File: src/rtl/feeder_pkg.sv
// ---------------------------------------------------------------------------
// feeder_pkg
// Shared definitions for pixel_row_feeder and its line buffers:
//   - feeder_state_t : frame sequencing FSM states
//   - DEF_IMG_W / DEF_IMG_H / DEF_PIX_W : default frame geometry and pixel width
// ---------------------------------------------------------------------------
package feeder_pkg;

  localparam int DEF_IMG_W = 102;
  localparam int DEF_IMG_H = 102;
  localparam int DEF_PIX_W = 5;

  typedef enum logic [1:0] {
    IDLE   = 2'd0,
    FILL   = 2'd1,
    STREAM = 2'd2,
    DONE   = 2'd3
  } feeder_state_t;

endpackage

File: src/rtl/line_buffer.sv
// ---------------------------------------------------------------------------
// line_buffer
// Fixed-length delay line of DEPTH entries built as a circular buffer.
// dout is the value written DEPTH shifts ago (the oldest entry); on a shift
// that entry is overwritten by din and the pointer moves on.
// Ports:
//   clk      in  : clock, rising edge
//   reset    in  : synchronous active-low reset (clears the pointer only)
//   shift_en in  : advance the delay line by one entry
//   din      in  : WIDTH-bit value entering the line
//   dout     out : WIDTH-bit value leaving the line
// ---------------------------------------------------------------------------
module line_buffer
  import feeder_pkg::*;
#(
  parameter int DEPTH = DEF_IMG_W,
  parameter int WIDTH = DEF_PIX_W
) (
  input  logic             clk,
  input  logic             reset,
  input  logic             shift_en,
  input  logic [WIDTH-1:0] din,
  output logic [WIDTH-1:0] dout
);

  localparam int AW = (DEPTH > 1) ? $clog2(DEPTH) : 1;
  localparam logic [AW-1:0] PTR_LAST = AW'(DEPTH - 1);

  logic [WIDTH-1:0] mem [DEPTH];
  logic [AW-1:0]    ptr_reg;

  always_ff @(posedge clk) begin
    if (!reset) begin
      ptr_reg <= '0;
    end else if (shift_en) begin
      ptr_reg <= (ptr_reg == PTR_LAST) ? '0 : ptr_reg + 1'b1;
    end
  end

  // Contents need no reset: the feeder never emits a triplet until both
  // lines have been refilled with the current frame.
  always_ff @(posedge clk) begin
    if (shift_en) begin
      mem[ptr_reg] <= din;
    end
  end

  // The slot about to be overwritten holds the oldest sample.
  assign dout = mem[ptr_reg];

endmodule

File: src/rtl/pixel_row_feeder.sv
// ---------------------------------------------------------------------------
// pixel_row_feeder
// Accepts a raster-order pixel stream, keeps the two previous rows in line
// buffers and emits one vertical column triplet per beat once row 2 is
// reached. load_end marks the final triplet of a frame; mode_in is latched
// into mode_out at frame start.
//
// Optional feature: define FEEDER_PAD_EN to accept only the
// (IMG_W-2)x(IMG_H-2) interior and synthesize the zero border internally.
//
// Ports:
//   clk        in  : clock, rising edge
//   reset      in  : synchronous active-low reset
//   mode_in    in  : frame mode, sampled on the frame-start beat
//   in_valid   in  : in_pixel valid
//   in_pixel   in  : PIX_W-bit input pixel, raster order
//   in_ready   out : pixel accepted this cycle when in_valid is also high
//   mode_out   out : latched frame mode
//   out_valid  out : triplet valid
//   pixel_out0 out : pixel at (r-2, c)
//   pixel_out1 out : pixel at (r-1, c)
//   pixel_out2 out : pixel at (r, c)
//   load_end   out : pulse with the final triplet of the frame
//   busy       out : FSM not idle
// ---------------------------------------------------------------------------
module pixel_row_feeder
  import feeder_pkg::*;
#(
  parameter int IMG_W = DEF_IMG_W,
  parameter int IMG_H = DEF_IMG_H,
  parameter int PIX_W = DEF_PIX_W
) (
  input  logic             clk,
  input  logic             reset,
  input  logic             mode_in,
  input  logic             in_valid,
  input  logic [PIX_W-1:0] in_pixel,
  output logic             in_ready,
  output logic             mode_out,
  output logic             out_valid,
  output logic [PIX_W-1:0] pixel_out0,
  output logic [PIX_W-1:0] pixel_out1,
  output logic [PIX_W-1:0] pixel_out2,
  output logic             load_end,
  output logic             busy
);

  localparam int CW = $clog2(IMG_W);
  localparam int RW = $clog2(IMG_H);
  localparam logic [CW-1:0] COL_LAST = CW'(IMG_W - 1);
  localparam logic [RW-1:0] ROW_LAST = RW'(IMG_H - 1);
  localparam logic [RW-1:0] ROW_ONE  = RW'(1);
  localparam logic [RW-1:0] ROW_TWO  = RW'(2);

  feeder_state_t state_reg, state_next;
  logic [CW-1:0] col_reg;
  logic [RW-1:0] row_reg;

  logic             out_valid_reg;
  logic             load_end_reg;
  logic             mode_reg;
  logic [PIX_W-1:0] pix0_reg, pix1_reg, pix2_reg;

  logic             advance;     // one raster position enters the pipeline
  logic [PIX_W-1:0] beat_pixel;  // pixel value for that position
  logic [PIX_W-1:0] lb0_tap, lb1_tap;
  logic             row_end, fill_end, frame_end, emit;

  assign row_end   = (col_reg == COL_LAST);
  assign fill_end  = row_end && (row_reg == ROW_ONE);
  assign frame_end = row_end && (row_reg == ROW_LAST);
  assign emit      = advance && (row_reg >= ROW_TWO);

`ifdef FEEDER_PAD_EN
  logic border;
  logic active;

  assign border = (row_reg == '0) || (row_reg == ROW_LAST) ||
                  (col_reg == '0) || (col_reg == COL_LAST);
  assign active = (state_reg == FILL) || (state_reg == STREAM);

  // Border positions never take input; they run freely once a frame is
  // under way. In IDLE an in_valid only kicks off border (0,0).
  assign in_ready   = reset && active && !border;
  assign advance    = reset && (((state_reg == IDLE) && in_valid) ||
                                (active && (border || in_valid)));
  assign beat_pixel = border ? '0 : in_pixel;
`else
  assign in_ready   = reset && (state_reg != DONE);
  assign advance    = in_valid && in_ready;
  assign beat_pixel = in_pixel;
`endif

  // ---------------- FSM ----------------
  always_ff @(posedge clk) begin
    if (!reset) begin
      state_reg <= IDLE;
    end else begin
      state_reg <= state_next;
    end
  end

  always_comb begin
    state_next = state_reg;
    unique case (state_reg)
      IDLE:   if (advance) state_next = FILL;
      FILL:   if (advance && fill_end) state_next = STREAM;
      STREAM: if (advance && frame_end) state_next = DONE;
      DONE:   state_next = IDLE;
      default: state_next = IDLE;
    endcase
  end

  // ---------------- Raster position ----------------
  always_ff @(posedge clk) begin
    if (!reset) begin
      col_reg <= '0;
      row_reg <= '0;
    end else if (advance) begin
      if (row_end) begin
        col_reg <= '0;
        row_reg <= frame_end ? '0 : row_reg + 1'b1;
      end else begin
        col_reg <= col_reg + 1'b1;
      end
    end
  end

  // ---------------- Line buffers ----------------
  // lb1 delays the stream by one row; lb0 delays lb1's output by another.
  line_buffer #(.DEPTH(IMG_W), .WIDTH(PIX_W)) u_lb1 (
    .clk      (clk),
    .reset    (reset),
    .shift_en (advance),
    .din      (beat_pixel),
    .dout     (lb1_tap)
  );

  line_buffer #(.DEPTH(IMG_W), .WIDTH(PIX_W)) u_lb0 (
    .clk      (clk),
    .reset    (reset),
    .shift_en (advance),
    .din      (lb1_tap),
    .dout     (lb0_tap)
  );

  // ---------------- Output registers ----------------
  always_ff @(posedge clk) begin
    if (!reset) begin
      out_valid_reg <= 1'b0;
      load_end_reg  <= 1'b0;
      mode_reg      <= 1'b0;
      pix0_reg      <= '0;
      pix1_reg      <= '0;
      pix2_reg      <= '0;
    end else begin
      out_valid_reg <= emit;
      load_end_reg  <= advance && frame_end;
      if (emit) begin
        pix0_reg <= lb0_tap;
        pix1_reg <= lb1_tap;
        pix2_reg <= beat_pixel;
      end
      if ((state_reg == IDLE) && advance) begin
        mode_reg <= mode_in;
      end
    end
  end

  assign out_valid  = out_valid_reg;
  assign load_end   = load_end_reg;
  assign mode_out   = mode_reg;
  assign pixel_out0 = pix0_reg;
  assign pixel_out1 = pix1_reg;
  assign pixel_out2 = pix2_reg;
  assign busy       = (state_reg != IDLE);

endmodule

File: config.mk
export PLATFORM = ihp-sg13g2
export DESIGN_NAME = pixel_row_feeder
export DESIGN_NICKNAME = d
export VERILOG_FILES = /design/src/rtl/feeder_pkg.sv /design/src/rtl/line_buffer.sv /design/src/rtl/pixel_row_feeder.sv
export SDC_FILE = /design/constraint.sdc
export NUM_CORES = 1
export LEC_CHECK = 0
export BUFFER_PORTS_ARGS = -buffer_cell sg13g2_buf_2
export CELL_PAD_IN_SITES_DETAIL_PLACEMENT = 1
export CELL_PAD_IN_SITES_GLOBAL_PLACEMENT = 2
export CORE_MARGIN = 22
export CORE_UTILIZATION = 40
export CTS_CLUSTER_DIAMETER = 150
export DETAILED_ROUTE_END_ITERATION = 10
export PLACE_DENSITY = 0.74
export SLEW_MARGIN = 20
export SYNTH_ARGS = -nofsm -noshare
export SYNTH_HDL_FRONTEND = slang
export SYNTH_HIERARCHICAL = 1
export SYNTH_SLANG_ARGS = --single-unit
export TNS_END_PERCENT = 30
File: constraint.sdc
create_clock -name clk -period 2.7 [get_ports clk]
set_input_delay 0.27 -clock clk [delete_from_list [all_inputs] [get_ports clk]]
set_output_delay 0.27 -clock clk [all_outputs]
set_load 0.1 [all_outputs]
=== Word-level counts from Yosys, hierarchy flattened ===
Memory sizes are Yosys's and may differ from the RTL's. A register that Yosys moved wholly into a read port is not among the register bits.
Index checks and enable logic that the tools add are counted.

* Logic and storage cells: 54
* Output and inout bits: 20
* Input bits: 9
* Bits in writable memories: 1020
* Flip-flop bits (word level): 43
* Memories: 2

{| class="wikitable"
|+ Memories
! name !! words !! width !! read ports !! clocked after Yosys merged registers in !! wr ports !! line !! RTL
|-
| u_lb0.mem || 102 || 5 || 1 || 1 || 1 || line_buffer.sv:29 || <nowiki>logic [WIDTH-1:0] mem [DEPTH];</nowiki>
|-
| u_lb1.mem || 102 || 5 || 1 || 1 || 1 || line_buffer.sv:29 ||
|}

* Equal/unequal tests: 12
* Magnitude comparators: 1
* Add/sub/neg operators: 4
* Muxes and demuxes: 12
* Reductions and logical operators: 13

{| class="wikitable"
|+ Operators with widths
! cell !! number
|-
| 2-to-1 mux 7 bit || 6
|-
| adder 7 x 1 -> 7 bit, second input constant || 4
|-
| == test 7 bit, second input constant || 4
|-
| logical AND 1 bit || 8
|-
| inequality test 2 bit, second input constant || 4
|-
| one-hot mux 2 bit (4 select lines) || 1
|-
| == test 7 x 1 -> 1 bit, second input constant || 1
|-
| >= comparator 7 x 2 -> 1 bit, second input constant || 1
|-
| 2-to-1 mux 2 bit || 3
|-
| == test 2 bit, second input constant || 2
|-
| AND reduction 3 bit || 1
|-
| == test 2 x 1 -> 1 bit, second input constant || 1
|-
| zero test 2 bit || 1
|-
| 2-to-1 mux 1 bit || 2
|-
| AND reduction 2 bit || 1
|-
| nonzero test 2 bit || 1
|-
| zero test 1 bit || 1
|}

=== Depth between registers and ports, before layout ===
Gate-level depths: netlist (run 1).

* Depth in word-level cells: 6
* Depth in mapped cells: 13
* Mapped depth without buffers: 8

=== Modules after synthesis ===
Netlist (run 1), hierarchy kept.

{| class="wikitable"
|+ By module, submodules not included
! module !! sequential area each (um^2) !! area an instance (um^2) !! cells each !! times used
|-
| line_buffer || 25670.1 || 45575.5 || 1668 || 2
|-
| pixel_row_feeder || 1665.6 || 2997.3 || 151 || 1
|}

=== Least setup slack after synthesis (run 1) ===
Ideal clock, no wire load.

* Kind: flip-flop to flip-flop
* From: register (tool-made name)
* To: memory u_lb0/mem[100][1] in the netlist's numbering
* Cell stages (with the launch flop): 12
* Data arrival time: 1556 ps
* Path buffers: 5
* Required time: 2578 ps
* Slack: 1022 ps
* Setup time: 122 ps
* Clock period less this slack: 1678 ps
* Cells stage by stage: dfrbpq_1 -> buf_8 -> buf_8 -> mux4_1 -> mux4_1 -> nand2b_1 -> a22oi_1 -> nand4_1 -> buf_1 -> buf_1 -> buf_1 -> mux2_1

{| class="wikitable"
|+ RTL lines
! element !! line
|-
| to (decl) || line_buffer.sv:29
|}

==> results.md, run 1 <==
Route:
- The detailed router placed roughly 30k vias in this run.
- The number of search-and-repair iterations in the first detailed-routing pass is 5.
- The sum of routed wire length over all layers is 187 mm.
- The ratio of routed vias to standard cells is 6.12.
- The DRC violation total after the first TritonRoute iteration is 1207.
- The number of nets with antenna violations after routing is 0.
- After detailed routing, the number of remaining DRC violations is 0.
- The final routed wire length divided by cell count is 38.5 µm.

Clock network:
- Clock-pin slew was measured on the worst setup and hold paths at 20 ps.
- The number of hold buffers added after CTS was 0.
- For this design, the sink count on the clock tree is 1082.
- The clock passes through at most 4 buffers.
- The H-tree was split into 5 levels.
- The master cell of the clock root buffer is sg13g2_buf_16.
- The clock insertion delay at the later pin of the skew report is 430 ps.
- In this run, CTS created clock tree buffers numbering 185.
- The TritonCTS clock tree is built.
- In this run the post-CTS setup repair buffer count came out at 0.
- The number of instances resized during post-cts repair is 0.

Timing:
- The tightest hold path in the finished design has a slack of ~120 ps.
- The final number of setup-violating endpoints is 0.
- After routing, the total negative slack on setup checks comes to 0 ps.
- Setup repair after global routing left no endpoint under its margin.
- The routed design could run at a clock period as short as 2480 ps.
- The number of max-fanout violations in the final report was 1.
- The max-slew violation count is 0.
- The final hold violation count was 0.
- The relative slew slack is 76.6%.
- The highest achievable clock rate is 403 MHz.
- Clock skew on the completed layout was measured at 22.2 ps.
- Once routing completed, OpenROAD measured the worst setup slack at 221 ps.
- For the pin with the worst max-slew slack, the measured transition is a little under 600 ps.
- The share of the clock period used by the worst path is 91.8%.

Logic synthesis:
- In the post-synthesis netlist, the biggest area contributors are sg13g2_dfrbpq_1 56%, sg13g2_mux2_1 21%, sg13g2_mux4_1 11%.
- Sequential elements use 56.3% of the synthesized area.
- The count of warnings emitted by yosys is 5.
- Synthesis instantiated 38 different standard cells from the library.
- The gate count after technology mapping is ~3.5k.
- The number of synthesized register bits is 1082.
- The netlist area before placement is 94100 µm².
- The cell type contributing the most total cell area after synthesis is sg13g2_dfrbpq_1.
- The synthesized area divided by synthesized cell count is approximately 27 µm².
- Of the post-synthesis cell area, the dominant cell type holds 56.3%.

Place:
- The post-placement cell count is 4669.
- The cell area reported after detailed placement is slightly above 100000 µm².
- Detailed placement ended at an HPWL of 140 mm.
- The weighted congestion at the end of routability-driven global placement is approximately 0.47.
- The placement-stage worst setup slack is 179 ps.
- The number of I/O port buffers is 28.

Power:
- The leakage power summed over all cells is 8130 nW.
- Total power for the finished layout comes to ~39 mW.
- IR analysis of the VDD net gives a maximum drop of 0.00420 V.
- Dividing total power by cell area gives a power density of 355 nW/µm².

Hold path:
- The class of the tightest hold or removal check is in2reg.

Floorplanning:
- The number of I/O pins is 29.
- The die covers 280000 µm².
- The placeable core region is about 230000 µm².
- The die is 529 µm wide.
- The floorplan die height is 529 µm.
- The standard-cell row count is 128.
- Across the placement rows, the number of tap cells is 0.
- The starting density of the core is 40.1%.

Finish:
- The number of nets in the final layout is about 5k.
- The largest registers in the layout are u_lb0/mem: 510 flops, u_lb1/mem: 510 flops.
- The ratio of cells with drive above 1 in the final layout is 11.1%.
- After routing the design area is 110000 µm².
- The synthesis-to-finish area growth is 17.3%.
- The post-layout instance count excluding filler cells is 4863.
- The multi-input combinational cells in the finished layout cover a total of 36900 µm².
- Cells fill 47.1% of the core in the end.
- The area taken by flip-flops and latches is 53000 µm².
- The repair_antennas step left the layout with diodes totalling 0.
- The layout filler cell count is 14.0k.

GRT:
- The pin count of the biggest net entering global routing is 17.
- The combined global-route utilization of all metal layers is 8.55%.
- The number of antenna violations at the first check in global routing is 1.
- The number of global-route vias before repair is 33.6k.
- The first global-routing pass estimated 274 mm of wire.
- The total global routing overflow is 0.

Setup path:
- The worst path required time is 2990 ps.
- The critical path goes through buf_2, buf_2, mux4_1, mux4_1, nand2b_1, a22oi_1, nand4_1, buf_4, buf_1, buf_1, mux2_1.
- Along the worst path, the maximum fanout reaches 8.
- The setup path with the least slack is of type reg2reg.
- The cell type of the slowest stage on the worst timing path is sg13g2_mux4_1.
- The critical path contains buffers and inverters numbering 5 combined.
- The kind of cell with the highest combined delay on the critical path is buffers and inverters.
- The arrival time at the worst endpoint is about 2800 ps.
- The stage delay of the slowest cell on the critical path is 320 ps.
- The startpoint kind of the worst setup timing path is a flop.
- The worst setup path is captured at a flop.

Flow run:
- The tool flagged a number of max-cap violations equal to 0.

Outcome:
- The run finished, with violations left.
- The checks that failed: max-fanout violations.
## cell families after synthesis
| kind of cell | after synthesis | synth area share, % |
|---|---|---|
| multiplexers | 1337 | 31.5 |
| flip-flops | 1082 | 56.3 |
| AND/OR/NAND/NOR | 579 | 5.97 |
| buffers and inverters | 338 | 4.53 |
| AO/OA/AOI/OAI | 127 | 1.32 |
| XOR/XNOR | 21 | 0.324 |
| other | 3 | 0.0231 |
## cell type report
cell class | count | share of cell area, %
sequential | 1082 | 48.0
multi-input combinational | 2064 | 33.4
clock buffer | 194 | 7.97
tie | 1082 | 7.11
timing repair buffer | 428 | 3.43
inverter | 13 | 0.0723
## layout by cell type, fill, tap and decap left out, types with 43 or more instances in the layout
cell type,count
sg13g2_mux4_1,272
sg13g2_nor2b_1,57
sg13g2_dfrbpq_1,1082
sg13g2_nor2_1,74
sg13g2_tiehi,1082
sg13g2_buf_1,292
sg13g2_nand2b_1,67
sg13g2_nand2_2,92
sg13g2_buf_2,89
sg13g2_a21oi_1,59
sg13g2_nand2_1,43
sg13g2_nor2_2,96
sg13g2_buf_16,194
sg13g2_mux2_1,1064
## path summary, 6_finish.rpt
| check | start | to | slack (ps) | depth (start not counted) |
|---|---|---|---|---|
| worst max register to register | flop | u_lb0/mem[4][1] | 220 | 11 |
| worst min-delay path | mode_in | mode_out | 120 | 3 |
| worst min register to register | u_lb1/mem[68][2] | u_lb1/mem[68][2] | 310 | 1 |
| worst max-delay path | flop | u_lb0/mem[4][1] | 220 | 11 |
## worst reg2reg max path, stage by stage, from the launching register on
cell	delay [ps]
sg13g2_dfrbpq_1	220
sg13g2_buf_2	220
sg13g2_buf_2	270
sg13g2_mux4_1	320
sg13g2_mux4_1	230
sg13g2_nand2b_1	160
sg13g2_a22oi_1	130
sg13g2_nand4_1	140
sg13g2_buf_4	140
sg13g2_buf_1	180
sg13g2_buf_1	200
sg13g2_mux2_1	150
## synth_stat cells
cell and number:
sg13g2_and2_1 37, sg13g2_inv_2 4, sg13g2_or2_1 12, sg13g2_nand2_2 92
sg13g2_mux2_2 1, sg13g2_a21oi_1 59, sg13g2_nor4_2 6, sg13g2_a22oi_1 26
sg13g2_buf_8 70, sg13g2_nor2_1 76, sg13g2_or3_1 3, sg13g2_buf_2 72
sg13g2_nor3_1 18, sg13g2_mux2_1 1064, sg13g2_nor3_2 6, sg13g2_and4_2 1
sg13g2_nand2_1 43, sg13g2_and4_1 5, sg13g2_o21ai_1 34, sg13g2_nand3_1 27
sg13g2_nor2_2 94, sg13g2_inv_1 9, sg13g2_dfrbpq_1 1082, sg13g2_nand3b_1 4
sg13g2_buf_16 6, sg13g2_nor2b_2 2, sg13g2_and3_1 3, sg13g2_xnor2_1 10
sg13g2_buf_1 132, sg13g2_nor4_1 4, sg13g2_buf_4 45, sg13g2_nand2b_1 67
sg13g2_a221oi_1 8, sg13g2_mux4_1 272, sg13g2_nand4_1 22, sg13g2_xor2_1 11
sg13g2_tiehi 3, sg13g2_nor2b_1 57
## where the power goes
| part | total [mW] | internal, mW | switching (mW) |
|---|---|---|---|
| sequential | 22.0 | 21.9 | 0.0554 |
| clock | 15.6 | 10.5 | 5.13 |
| combinational | 1.67 | 0.629 | 1.04 |
## layer usage
layer	track usage (%)	wire, µm
Metal2	21.3	103000
Metal3	13.6	81100
Metal4	0.0797	2580
Metal5	0	8
Note: power is estimated with default switching activity, not from simulation.
==> inputs of run 2 (changes only) <==
Settings changed: CORE_UTILIZATION 40 to 51, PLACE_DENSITY 0.74 to 0.93, SYNTH_HIERARCHICAL 1 to unset.
==> run 2 against run 1 <==
The run still ends with max-fanout violations unresolved. Non-clock buffer count is 84 higher. Global-route usage is 3.0 points higher. Clock-buffer cell count is 2 lower. Critical endpoint is now u_lb0.mem[14][2]. Total power is 0.12% higher. First-iteration DRC count is 42% higher. Synthesized cell count is 21% higher. Critical path depth is 2 higher. Area after synthesis is 2.1% higher. Via count is 17% higher.
==> results.md, run 2 <==
Timing:
- The highest achievable clock rate came to 410 MHz (+1.7%).
- The final hold violation count is 0 (unchanged).
- The least setup slack across all paths after layout was 262 ps (+40.3 ps).
- The share of the clock period used by the worst path is 90.3% (-1.5 points).
- The shortest clock period the worst path allows after layout is 2440 ps (-40.3 ps).
- The number of max-fanout violations in the final report is 1 (unchanged).
- The max-slew violation count is 0 (unchanged).
- The slew at the pin closest to its max-slew limit is 666 ps (+78.5 ps).
- The final total negative setup slack came to 0 ps (unchanged).
- The relative slew slack came to 73.4% (-3.1 points).
- Setup repair after global routing left no endpoint under its margin.
- The final number of setup-violating endpoints was 0 (unchanged).
- The worst setup skew after layout came to 21.6 ps (-0.636 ps).

Clock network:
- The maximum buffer depth of the clock tree is 4 (unchanged).
- The TritonCTS clock tree is built.
- The clock transition at the register clock pins on the worst setup and hold paths after CTS is 20 ps (about the same).
- The clock insertion delay at the later pin of the skew report is 420 ps (about the same).
- The H-tree depth is 5 (unchanged).
- In this run the clock root is driven by a sg13g2_buf_16.
- The CTS buffer count was 184 (-0.54%).
- The total number of clock tree sinks is 1075 (-0.65%).

Finish:
- The ratio of cells with drive above 1 in the final layout is 7.73% (-3.4 points).
- The synthesis-to-finish area growth is 14.8%.
- The number of nets in the final layout is 5464 (+12%).
- The commonest non-fill, non-tap cell in the layout is sg13g2_tiehi.
- The layout filler cell count was 10.8k (-23%).
- The library cells used most frequently in the layout, excluding fill and tap cells, are 1075 x sg13g2_tiehi, 1074 x sg13g2_dfrbpq_1, 916 x sg13g2_mux2_1.
- The total inserted antenna cells is 0 (unchanged).
- The largest registers in the layout are u_lb0.mem: 510 flops, u_lb1.mem: 510 flops.

Setup path:
- The arrival time at the worst endpoint is 2710 ps (-60 ps).
- The buffering stage count on the worst path with inverters included is 6 (+1).
- The cell type of the slowest stage on the worst timing path is sg13g2_dfrbpq_2.
- The cell depth of the worst flop-to-flop path is 13 (+2).
- The worst setup path is of the reg2reg kind.
- Grouping stages by cell kind, the critical path spends the most delay in buffers and inverters.
- The total stage count of the critical path is 13 (+2).
- The sort of element at the end of the critical path is a flop.
- Traced cell by cell, the critical path runs through buf_8, buf_8, buf_2, mux4_1, mux2_1, mux2_1, nand3_1, nand3_1, nor4_2, buf_8, buf_2, buf_2, a21oi_2.
- STA classifies the critical path startpoint as a flop.
- The maximum net fanout on the critical path is 8 (unchanged).
- The stage delay of the slowest cell on the critical path came to 290 ps (-30 ps).
- The worst path required time is 2970 ps (-20 ps).

Route:
- The DRC violation total after the first TritonRoute iteration is 1717 (+42%).
- The number of nets with antenna violations after routing was 0 (unchanged).
- The Metal4 wirelength from detailed routing is 7.33 mm (+180%).
- The routed wire length on Metal3 is 85.5 mm (+5.3%).
- The sum of routed wire length over all layers is 206 mm (+10%).
- The number of design rule violations left after detail routing was 0 (unchanged).
- The via count was 34.9k (+17%).
- The detailed-routing wirelength on Metal2 is 114 mm (+9.9%).
- The ratio of routed vias to standard cells was 6.39 (+4.5%).
- The number of search-and-repair iterations in the first detailed-routing pass is 5 (unchanged).
- The final routed wire length divided by cell count was 37.8 µm (-1.8%).
- The highest layer touched by signal routing is Metal5.

Place:
- The number of I/O port buffers is 28 (unchanged).
- The placement-stage worst setup slack is 136 ps (-42.4 ps).
- The weighted congestion at the end of routability-driven global placement is 0.474 (+1.7%).
- The post-DP HPWL is 153 mm (+9.2%).

Floorplanning:
- The placeable core region is 187000 µm² (-20%).
- The number of I/O pins is 29 (unchanged).
- The floorplan die height came to 478 µm (-9.7%).
- The standard-cell row count was 114 (-11%).
- The starting density of the core is 51.4% (+11 points).
- The number of tapcells is 0 (unchanged).
- The overall die area is 229000 µm² (-18%).
- The floorplan die width is 478 µm (-9.7%).

Logic synthesis:
- The synthesized area divided by synthesized cell count is 22.8 µm² (-15%).
- Sorting the synthesized cells by area gives the leading types as sg13g2_dfrbpq_1 55%, sg13g2_mux2_1 17%, sg13g2_mux4_1 6.4%.
- The synthesized-area fraction occupied by ao, oa, aoi and oai cells is 6.40% (+5.1 points).
- The gate count after technology mapping came to 4209 (+21%).
- The synthesized design spends more area on one cell type than any other, namely sg13g2_dfrbpq_1.
- By area, the combinational part of the netlist is dominated by multiplexers.
- The sequential-to-total area share from yosys stat is 54.8% (-1.5 points).
- The most frequently used flop master after synthesis is sg13g2_dfrbpq_1.
- The simple-gate share of the synthesized area came to 7.49% (+1.5 points).
- The fraction of synthesized cell area taken by the top area cell type is 54.8% (-1.5 points).
- The count of warnings emitted by yosys is 1 (-4).
- The multiplexer share of the synthesized area is 23.7% (-7.8 points).
- The number of synthesized register bits is 1075 (-0.65%).
- sg13g2_dfrbpq_1 is the most common cell in the netlist.
- The netlist area before placement is 96100 µm² (+2.1%).
- Sorting the synthesized cells by how often they occur yields 1075 x sg13g2_dfrbpq_1, 916 x sg13g2_mux2_1, 444 x sg13g2_nor2_1.
- The count of cell types in the netlist came to 39 (+2.6%).
- The synthesized-area fraction occupied by xor and xnor cells is 0.287% (-0.037 points).

GRT:
- The total global routing overflow is 0 (unchanged).
- The pin count of the biggest net entering global routing is 17 (unchanged).
- The number of antenna violations at the first check in global routing is 0 (-1).
- The first-pass GRT wire length is 305 mm (+11%).
- The number of global-route vias before repair came to 37.7k (+12%).
- The combined global-route utilization of all metal layers is 11.5% (+3.0 points).

Flow run:
- The reported max-cap violation count is 0 (unchanged).

Power:
- The peak supply drop came to 0.00964 V (+130%).
- The leakage power summed over all cells is 5010 nW (-38%).
- The total internal power is 32.9 mW (-0.38%).
- The net load switching power is 6.40 mW (+2.8%).
- The ratio of total power to cell area is 356 nW/µm² (+0.20%).
- The switching share of power was 16.3% (+0.43 points).
- The part of the total power dissipated in sequential elements is 55.7% (-0.3 points).
- The share of total power in the clock network is 39.3% (-0.4 points).
- The fraction of power consumed by combinational cells is 5.1% (+0.8 points).

Hold path:
- The worst hold path belongs to the class in2reg.
- The hold-critical path depth is 3 (unchanged).

Outcome:
- The final reports fail on max-fanout violations.
- The run finished, with violations left.
run 2: cell count changes in the layout (fill, tap and decap cells not counted), sizes merged, moves of 16 or more:
cell	previous run	this run
a21oi	59	240
nor2	170	447
buf	622	702
a21o	0	16
mux2	1065	916
a221oi	8	67
nand2b	67	29
mux4	272	162
nand2	135	223
nor2b	59	26
a22oi	26	90
inv	13	34
nand3	27	50
o21ai	34	164
run 2: area by class of cell:
type                            count  area, µm²  share of cell area, %
Timing Repair Buffer              512       4530                   4.10
Clock buffer                      192       8710                   7.89
Sequential cell                  1075      52700                   47.7
Tie cell                         1075       7800                   7.07
Multi-Input combinational cell   2573      36400                   33.0
Inverter                           34        194                  0.176
run 2: repair_timing:
action | CTS | global route
gates resized for setup | 0 | 1
setup buffers | 0 | 0
hold buffers | 2 | 0
hold endpoints to repair | 3 | 0
setup endpoints to repair | 0 | 23
run 2: worst paths after layout:
path / slack, ps / to / startpoint
max: 260 / u_lb0.mem[14][2] / flop
min reg2reg: 280 / u_lb0.mem[92][2] / u_lb0.mem[92][2]
min: 130 / state_reg[0] / in_valid
max reg2reg: 260 / u_lb0.mem[14][2] / flop
run 2: logic make-up after synthesis:
| kind of cell | Yosys count |
|---|---|
| flip-flops | 1075 |
| other | 1 |
| AND/OR/NAND/NOR | 899 |
| XOR/XNOR | 19 |
| multiplexers | 1078 |
| AO/OA/AOI/OAI | 577 |
| buffers and inverters | 560 |
run 2: layer usage:
metal	vias up	GRT usage [%]
Metal2	16800	29.4
Metal5	-	0
Metal3	807	17.4
Metal4	4	0.510
Metal1	17300	-
run 2: tightest hold or removal path: stages:
cell and delay [ps]:
sg13g2_buf_2 90, sg13g2_o21ai_1 100, sg13g2_a21oi_1 40
run 2: per-stage QoR:
step,instance area (µm²),power (mW),util (%),cells,hold WS (ps)
floorplan,104000,23.7,-,5283,262
global placement,102000,23.9,54.3,5266,271
detailed placement,102000,24.0,54.3,5267,279
CTS,110000,39.2,59.0,5461,21.7
global route,110000,40.0,59.0,5461,35.2
finish,110000,39.3,59.0,5461,131
run 2: power groups by stage:
stage               Combinational [mW]  Clock (mW)  Sequential [mW]
finish                            2.00        15.4             21.9
CTS                               1.96        15.4             21.8
global placement                  1.91           0             22.0
floorplan                         1.68           0             22.0
global route                      2.17        16.0             21.9
detailed placement                1.94           0             22.0
